`src/rtl/serializer_if.sv`:
```
// Parallel-load / serial-out handshake bundle.
// The producer side loads words; the serializer side streams bits.
interface serializer_if #(
   parameter int WIDTH = 8
);
   logic             load;
   logic [WIDTH-1:0] data_in;
   logic             ready;
   logic             serial_out;
   logic             serial_valid;
   logic             last;

   modport master (
      output load,
      output data_in,
      input  ready,
      input  serial_out,
      input  serial_valid,
      input  last
   );

   modport slave (
      input  load,
      input  data_in,
      output ready,
      output serial_out,
      output serial_valid,
      output last
   );
endinterface

```
`src/rtl/serializer.sv`:
```
// MSB-first parallel-to-serial converter with back-to-back word chaining.
// A new word can be accepted during the final bit of the current one.
module serializer #(
   parameter int WIDTH = 8
) (
   input  logic        clk,
   input  logic        rst,
   serializer_if.slave bus
);

   localparam int CW = (WIDTH > 2) ? $clog2(WIDTH) : 1;

   typedef enum logic {
      IDLE  = 1'b0,
      SHIFT = 1'b1
   } state_t;

   state_t           state;
   state_t           state_n;
   logic [WIDTH-1:0] shreg;
   logic [WIDTH-1:0] shreg_n;
   logic [CW-1:0]    cnt;
   logic [CW-1:0]    cnt_n;
   logic             cnt_zero;
   logic             rdy;
   logic             accept;

   assign cnt_zero = (cnt == '0);
   assign rdy      = (state == IDLE) || cnt_zero;
   assign accept   = bus.load && rdy;

   always_ff @(posedge clk) begin
      if (rst) begin
         state <= IDLE;
         shreg <= '0;
         cnt   <= '0;
      end else begin
         state <= state_n;
         shreg <= shreg_n;
         cnt   <= cnt_n;
      end
   end

   always_comb begin
      state_n = state;
      shreg_n = shreg;
      cnt_n   = cnt;
      unique case (state)
         IDLE: begin
            if (accept) begin
               shreg_n = bus.data_in;
               cnt_n   = CW'(WIDTH - 1);
               state_n = SHIFT;
            end
         end
         SHIFT: begin
            if (!cnt_zero) begin
               shreg_n = {shreg[WIDTH-2:0], 1'b0};
               cnt_n   = cnt - CW'(1);
            end else if (accept) begin
               // final bit overlaps the next load: no idle gap
               shreg_n = bus.data_in;
               cnt_n   = CW'(WIDTH - 1);
            end else begin
               shreg_n = '0;
               state_n = IDLE;
            end
         end
         default: begin
            state_n = IDLE;
            shreg_n = '0;
            cnt_n   = '0;
         end
      endcase
   end

   assign bus.ready        = rdy;
   assign bus.serial_valid = (state == SHIFT);
   assign bus.serial_out   = (state == SHIFT) && shreg[WIDTH-1];
   assign bus.last         = (state == SHIFT) && cnt_zero;

endmodule

```
`src/flat_wrapper.sv`:
```
// flat-port wrapper written by rule: the top's interface ports become plain ports
module serializer_flat 
#(
   parameter int WIDTH = 8
)
  (clk, rst, bus_load, bus_data_in, bus_ready, bus_serial_out, bus_serial_valid, bus_last);
  serializer_if #(.WIDTH(WIDTH)) bus_i ();
  input  logic clk;
  input  logic rst;
  input wire logic [$bits(bus_i.load)-1:0] bus_load;
  input wire logic [$bits(bus_i.data_in)-1:0] bus_data_in;
  output wire logic [$bits(bus_i.ready)-1:0] bus_ready;
  output wire logic [$bits(bus_i.serial_out)-1:0] bus_serial_out;
  output wire logic [$bits(bus_i.serial_valid)-1:0] bus_serial_valid;
  output wire logic [$bits(bus_i.last)-1:0] bus_last;
  assign bus_i.load = bus_load;
  assign bus_i.data_in = bus_data_in;
  assign bus_ready = bus_i.ready;
  assign bus_serial_out = bus_i.serial_out;
  assign bus_serial_valid = bus_i.serial_valid;
  assign bus_last = bus_i.last;
  serializer #(.WIDTH(WIDTH)) u_core (.clk(clk), .rst(rst), .bus(bus_i));
endmodule
```
`config.mk`:
```
export PLATFORM = asap7
export DESIGN_NAME = serializer_flat
export DESIGN_NICKNAME = d
export VERILOG_FILES = /design/src/rtl/serializer_if.sv /design/src/rtl/serializer.sv /design/src/flat_wrapper.sv
export SDC_FILE = /design/constraint.sdc
export NUM_CORES = 1
export LEC_CHECK = 0
export BUFFER_PORTS_ARGS = -buffer_cell BUFx2_ASAP7_75t_R
export CAP_MARGIN = 20
export CELL_PAD_IN_SITES_DETAIL_PLACEMENT = 1
export CELL_PAD_IN_SITES_GLOBAL_PLACEMENT = 1
export CORE_UTILIZATION = 40
export CORNER = BC
export DETAILED_ROUTE_END_ITERATION = 8
export PLACE_DENSITY_LB_ADDON = 0.1
export SKIP_CTS_REPAIR_TIMING = 1
export SLEW_MARGIN = 20
export SYNTH_ARGS = -nofsm -noshare
export SYNTH_HDL_FRONTEND = slang
export SYNTH_SLANG_ARGS = --single-unit
```
`constraint.sdc`:
```
# times in ps, capacitances in fF
create_clock -name clk -period 155 [get_ports clk]
set_clock_uncertainty 5 [all_clocks]
set_input_delay 31 -clock clk [delete_from_list [all_inputs] [get_ports clk]]
set_output_delay 31 -clock clk [all_outputs]
set_load 2 [all_outputs]
```
==> impl_metrics.sql, run 1 <==
INSERT INTO impl_metrics (metric_group, metric, value, unit) VALUES
('routing', 'number_of_drc_violations_after_detailed_routing', '0', ''),
('global_route', 'first_global_vias', '855', ''),
('sta', 'final-max-slew-violation-count', '0', ''),
('clocking', 'clock_path_buffers', '2', ''),
('worst_setup_path', 'critPathMostFrequentCell', 'INVx1', ''),
('routing', 'vias', '841', ''),
('sta', 'worst_slew_pin_slew', '39.4', 'ps'),
('yosys', 'synthDominantCellAreaShare', '0.304', ''),
('routing', 'detailedRoute.firstPassIterationCount', '2', ''),
('routing', 'drt.antenna.violating_nets', '0', ''),
('worst_setup_path', 'worst_setup_path_start_kind', 'flip-flop', ''),
('sta', 'min_period_over_period', '1.13', ''),
('yosys', 'netlist_area', '11.5', 'um2'),
('global_route', 'grt_pass1_wl', '365', 'um'),
('die', 'die-height', '7.36', 'um'),
('sta', 'rsz0062_at_grt', 'yes', ''),
('global_route', 'grt_max_degree', '17', ''),
('yosys', 'yosysSeqAreaShare', '0.304', ''),
('sta', 'hold_violation_count_in_the_final_report', '0', ''),
('die', 'top_level_ports', '15', ''),
('layout', 'nets', '117', ''),
('place', 'dpl.hpwl', '170', 'um'),
('worst_setup_path', 'critPathArrivalTime', '139', 'ps'),
('worst_setup_path', 'r2r_cells', '7', ''),
('yosys', 'gate_count_of_the_mapped_netlist', '79', ''),
('routing', 'drt-total-wl', '231', 'um'),
('power', 'static-leakage-power', '8.52', 'nW'),
('sta', 'finalSetupViolations', '11', ''),
('place', 'placedInstanceArea', '13.7', 'um2'),
('worst_setup_path', 'timing.critical_path.slowest_stage_cell', 'DFFHQNx1', ''),
('worst_hold_path', 'worst_hold_start', 'rst', ''),
('layout', 'final_cell_area', '15.3', 'um2'),
('worst_setup_path', 'worst_path_dominant_cell_family', 'flip-flops', ''),
('worst_hold_path', 'min_path_cells', '2', ''),
('sta', 'setup_slack_after_layout', '-20.0', 'ps'),
('routing', 'route.m4.wl', '8', 'um'),
('worst_setup_path', 'rrSetupSlack', '-7', 'ps'),
('global_route', 'residual_overflow_from_global_routing', '0', ''),
('power', 'p_switching', '0.105', 'mW'),
('place', 'gp_congestion', '0.476', ''),
('power', 'seq_power_share', '0.407', ''),
('layout', 'utilization', '0.562', ''),
('clocking', 'clk_root_buffer_cell', 'BUFx2', ''),
('worst_setup_path', 'cp.buffers_inverters', '3', ''),
('power', 'p_sw_frac', '0.305', ''),
('clocking', 'tritoncts_num_sinks', '12', ''),
('layout', 'fraction_of_final_layout_cells_with_drive_strength_greater_than_1', '0.590', ''),
('worst_setup_path', 'cp_max_fo', '4', ''),
('layout', 'number_of_cells_in_the_finished_layout_apart_from_fillers', '143', ''),
('yosys', 'synth.net_count', '90', ''),
('power', 'ir_worst_vdd', '0.00830', 'V'),
('sta', 'whs', '0.985', 'ps'),
('die', 'die-width', '7.36', 'um'),
('outcome', 'status', 'complete, but fails checks', ''),
('yosys', 'synth_common_cells', '12 x DFFHQNx1, 12 x INVx1, 8 x AND4x1, 8 x AO31x2', ''),
('yosys', 'ys_warn_count', '1', ''),
('power', 'p_comb_frac', '0.346', ''),
('sta', 'layout_min_cycle_time', '175', 'ps'),
('outcome', 'violations', 'negative setup slack', ''),
('power', 'power', '0.345', 'mW'),
('clocking', 'clkTransAtPathRegs', '18', 'ps'),
('worst_setup_path', 'critPathRequiredTime', '119', 'ps'),
('clocking', 'clk-insertion-delay-late', '31', 'ps'),
('routing', 'wl_m3', '124', 'um'),
('worst_setup_path', 'r2r-start', 'u_core.bus.serial_valid$_SDFF_PP0_', ''),
('die', 'starting_density_of_the_core', '0.424', ''),
('place', 'numPortBuffers', '14', ''),
('die', 'area_of_the_core', '27.1', 'um2'),
('routing', 'vias_per_cell', '5.88', ''),
('routing', 'dr.first_iter.drc_count', '1', ''),
('yosys', 'synth_seq_cells', '12', '');
## worst max path at each step
stage	cells past startpoint	end	slack [ps]	start
after floorplan	5	bus_last	5	u_core.cnt[0]$_SDFF_PP0_
after global placement	3	u_core.shreg[5]$_SDFFE_PP0P_	10	u_core.cnt[2]$_SDFF_PP0_
after detailed placement	4	bus_last	9	u_core.bus.serial_valid$_SDFF_PP0_
after CTS	4	bus_last	-27	u_core.bus.serial_valid$_SDFF_PP0_
after global routing	4	bus_last	-25	u_core.cnt[2]$_SDFF_PP0_
final	4	bus_last	-20	u_core.cnt[2]$_SDFF_PP0_
## stage by stage
step	TNS [ps]	setup slack, ps
global placement	0	9.95
finish	-100	-20.0
CTS	-68.2	-27.0
detailed placement	0	9.12
global route	-148	-25.2
floorplan	0	4.76
## kinds of logic after synthesis
family	after synthesis	share of synthesized area
AOI/OAI and AO/OA	29	0.426
buffers and inverters	21	0.118
and+or+nand+nor	16	0.138
DFF	12	0.304
xor gates and xnor gates	1	0.0139
## layout by cell type, fill, tap and decap left out
cell type,n
OR3x1,2
OA211x2,2
BUFx6f,5
AND3x1,2
OA21x2,7
NOR2x2,1
XOR2x2,1
AO31x2,8
AOI21x1,1
NAND3x1,1
NAND2x1,1
AND4x1,8
AOI211x1,1
INVx1,12
AO21x1,3
BUFx2,13
BUFx12f,1
DFFHQNx1,12
NAND2x2,1
BUFx3,14
OA31x2,7
BUFx4f,1
INVx4,1
## state kept, by name, indices dropped and copies added, names as in the netlist
name and cells:
u_core.cnt 3, u_core.shreg 8, u_core.bus.serial_valid 1
## metal layers
layer | up-vias | GRT usage
M1 | 335 | -
M2 | 466 | 0.107
M3 | 24 | 0.122
M4 | 16 | 0.0185
M5 | 0 | 0.0206
M6 | 0 | 0
M7 | - | 0
## power by group through the flow
stage / Clock, mW / Combinational [mW] / Sequential [mW]
global route: 0.0886 / 0.124 / 0.141
detailed placement: 0 / 0.102 / 0.144
global placement: 0 / 0.101 / 0.144
floorplan: 0 / 0.0860 / 0.142
CTS: 0.0852 / 0.102 / 0.140
finish: 0.0851 / 0.119 / 0.141
## area by class of cell
class,instances,area [um2]
Inverter,13,0.612
Fill cell,186,11.9
Sequential cell,12,3.50
Tap cell,38,1.11
Clock buffer,4,0.335
Timing Repair Buffer,30,2.95
Multi-Input combinational cell,46,6.77
(Power assumes the default switching activity.)
==> run 2: changes to the inputs <==
- CTS_CLUSTER_SIZE: not set -> 16
- RECOVER_POWER: not set -> 50
- TNS_END_PERCENT: not set -> 50
==> run 2 against run 1 <==
- the run still ends with negative setup slack unresolved
- die area unchanged
- global-route usage stayed put
- non-clock buffer count is 3 lower
- critical path type unchanged
- highest routed layer unchanged
==> impl_metrics.sql, run 2 (same netlist as run 1, synthesis figures left out) <==
INSERT INTO impl_metrics (metric_group, metric, value, unit) VALUES
('outcome', 'status', 'complete, but fails checks', ''),
('outcome', 'violations', 'negative setup slack', ''),
('sta', 'timing.slew.headroom', '0.877', ''),
('layout', 'area_growth_from_synthesis_to_final_layout', '27.2', '%'),
('layout', 'final_cell_area', '14.6', 'um2'),
('routing', 'drt-wirelength-per-cell', '1.61', 'um'),
('die', 'floorplan.die_area', '54.2', 'um2'),
('worst_setup_path', 'cp_max_fo', '4', ''),
('die', 'top_level_ports', '15', ''),
('sta', 'worst_slew_pin_slew', '39.3', 'ps'),
('sta', 'min_period_over_period', '1.13', ''),
('place', 'numPortBuffers', '14', ''),
('sta', 'fmax', '5680', 'MHz'),
('worst_setup_path', 'worst_setup_path_start_kind', 'flip-flop', ''),
('power', 'ir_worst_vdd', '0.00819', 'V'),
('clocking', 'tritoncts_num_sinks', '12', ''),
('global_route', 'grt_pass1_wl', '365', 'um'),
('clocking', 'clkTransAtPathRegs', '18', 'ps'),
('layout', 'top_register', 'u_core.shreg', ''),
('worst_setup_path', 'rrSetupSlack', '3', 'ps'),
('die', 'starting_density_of_the_core', '0.424', ''),
('routing', 'drt-total-wl', '225', 'um'),
('global_route', 'residual_overflow_from_global_routing', '0', ''),
('clocking', 'clk_root_buffer_cell', 'BUFx2', ''),
('routing', 'number_of_drc_violations_after_detailed_routing', '0', ''),
('sta', 'final-max-slew-violation-count', '0', ''),
('global_route', 'first_global_vias', '855', ''),
('power', 'power_density', '22900', 'mW/mm2'),
('global_route', 'grt_max_degree', '17', ''),
('sta', 'layout_min_cycle_time', '176', 'ps'),
('layout', 'nets', '114', ''),
('layout', 'layout_commonest_cell', 'BUFx2', ''),
('clocking', 'cts-buffers-inserted', '3', ''),
('routing', 'drt.antenna.violating_nets', '0', ''),
('place', 'placedInstanceArea', '13.7', 'um2'),
('layout', 'layout.cells.most_common_list', '15 x BUFx2, 12 x INVx1, 12 x BUFx3, 12 x DFFHQNx1', ''),
('global_route', 'track_usage', '0.0556', ''),
('worst_setup_path', 'r2r-start', 'u_core.bus.serial_valid$_SDFF_PP0_', ''),
('run', 'cap_violations', '0', ''),
('routing', 'detailedRoute.firstPassIterationCount', '2', ''),
('sta', 'hold_violation_count_in_the_final_report', '0', ''),
('layout', 'flip_flop_count_of_the_largest_register_after_layout', '8', ''),
('routing', 'dr.first_iter.drc_count', '10', ''),
('clocking', 'clk-insertion-delay-late', '31', 'ps'),
('routing', 'vias', '824', ''),
('worst_setup_path', 'regToRegEndpoint', 'u_core.shreg[6]$_SDFFE_PP0P_', ''),
('sta', 'rsz0062_at_grt', 'yes', ''),
('die', 'row_count', '19', ''),
('power', 'static-leakage-power', '7.75', 'nW'),
('clocking', 'clock_path_buffers', '2', ''),
('sta', 'totalNegativeSetupSlack', '-54.6', 'ps'),
('die', 'area_of_the_core', '27.1', 'um2'),
('die', 'die-height', '7.36', 'um'),
('worst_setup_path', 'worstSetupPathType', 'reg2out', ''),
('worst_setup_path', 'r2r_cells', '6', ''),
('die', 'die-width', '7.36', 'um'),
('layout', 'fraction_of_final_layout_cells_with_drive_strength_greater_than_1', '0.569', ''),
('clocking', 'cts_max_level', '1', ''),
('place', 'gp_congestion', '0.476', ''),
('power', 'power', '0.335', 'mW'),
('worst_hold_path', 'whs_endpoint', 'u_core.bus.serial_valid$_SDFF_PP0_', ''),
('worst_hold_path', 'worst_hold_start', 'rst', ''),
('layout', 'diodes', '0', ''),
('clocking', 'cts_tree', 'done', ''),
('place', 'dpl.hpwl', '170', 'um'),
('worst_hold_path', 'min_path_cells', '2', ''),
('worst_setup_path', 'critPathArrivalTime', '140', 'ps'),
('sta', 'finalSetupViolations', '4', ''),
('sta', 'setup_slack_after_layout', '-20.9', 'ps'),
('worst_setup_path', 'worst_setup_path_end_kind', 'primary output', ''),
('worst_setup_path', 'critPathRequiredTime', '119', 'ps'),
('worst_hold_path', 'hold_crit_class', 'in2reg', ''),
('routing', 'vias_per_cell', '5.89', '');
run 2: cell count changes in the layout (fill, tap and decap cells not counted), sizes merged:
| cell | change |
|---|---|
| BUF | -3 |
run 2: layer usage:
layer / vias to the layer above / routed length [um] / global-route usage
M6: 0 / 0 / 0
M2: 465 / 85 / 0.107
M3: 17 / 124 / 0.122
M1: 329 / - / -
M7: - / 0 / 0
M4: 13 / 6 / 0.0185
M5: 0 / 8 / 0.0206
run 2: cell type report:
type	count	area, um2
multi-input cells	46	6.71
inverters	13	0.627
clock buffers	4	0.335
fillers	187	12.5
flip-flops and latches	12	3.50
well taps	38	1.11
repair buffers	27	2.36
run 2: how the worst max path moves through the flow:
stage | startpoint | endpoint | cells past startpoint
6_report | u_core.cnt[2]$_SDFF_PP0_ | bus_last | 4
5_1_grt | u_core.bus.serial_valid$_SDFF_PP0_ | bus_last | 4
4_1_cts | u_core.bus.serial_valid$_SDFF_PP0_ | bus_last | 4
3_5_place_dp | u_core.bus.serial_valid$_SDFF_PP0_ | bus_last | 4
3_3_place_gp | u_core.cnt[2]$_SDFF_PP0_ | u_core.shreg[5]$_SDFFE_PP0P_ | 3
2_1_floorplan | u_core.cnt[0]$_SDFF_PP0_ | bus_last | 5
run 2: per-stage QoR:
| step | setup slack (ps) | utilization | cells | hold WS (ps) |
|---|---|---|---|---|
| after floorplan | 4.76 | - | 79 | 20.7 |
| after global placement | 9.95 | 0.504 | 131 | 36.3 |
| after detailed placement | 9.12 | 0.504 | 131 | 36.4 |
| after CTS | -27.0 | 0.516 | 135 | 1.16 |
| after global routing | -25.4 | 0.539 | 140 | 0.631 |
| final | -20.9 | 0.539 | 140 | 1.26 |
run 2: worst max-delay path, stage by stage, from the launching register on:
cell and delay [ps]:
DFFHQNx1 49, INVx1 12, OR3x1 26, INVx1 8, BUFx3 14
run 2: power breakdown:
part	internal [mW]	switching (mW)	total, mW
Combinational	0.0589	0.0517	0.111
Clock	0.0416	0.0427	0.0843
Sequential	0.132	0.00777	0.140
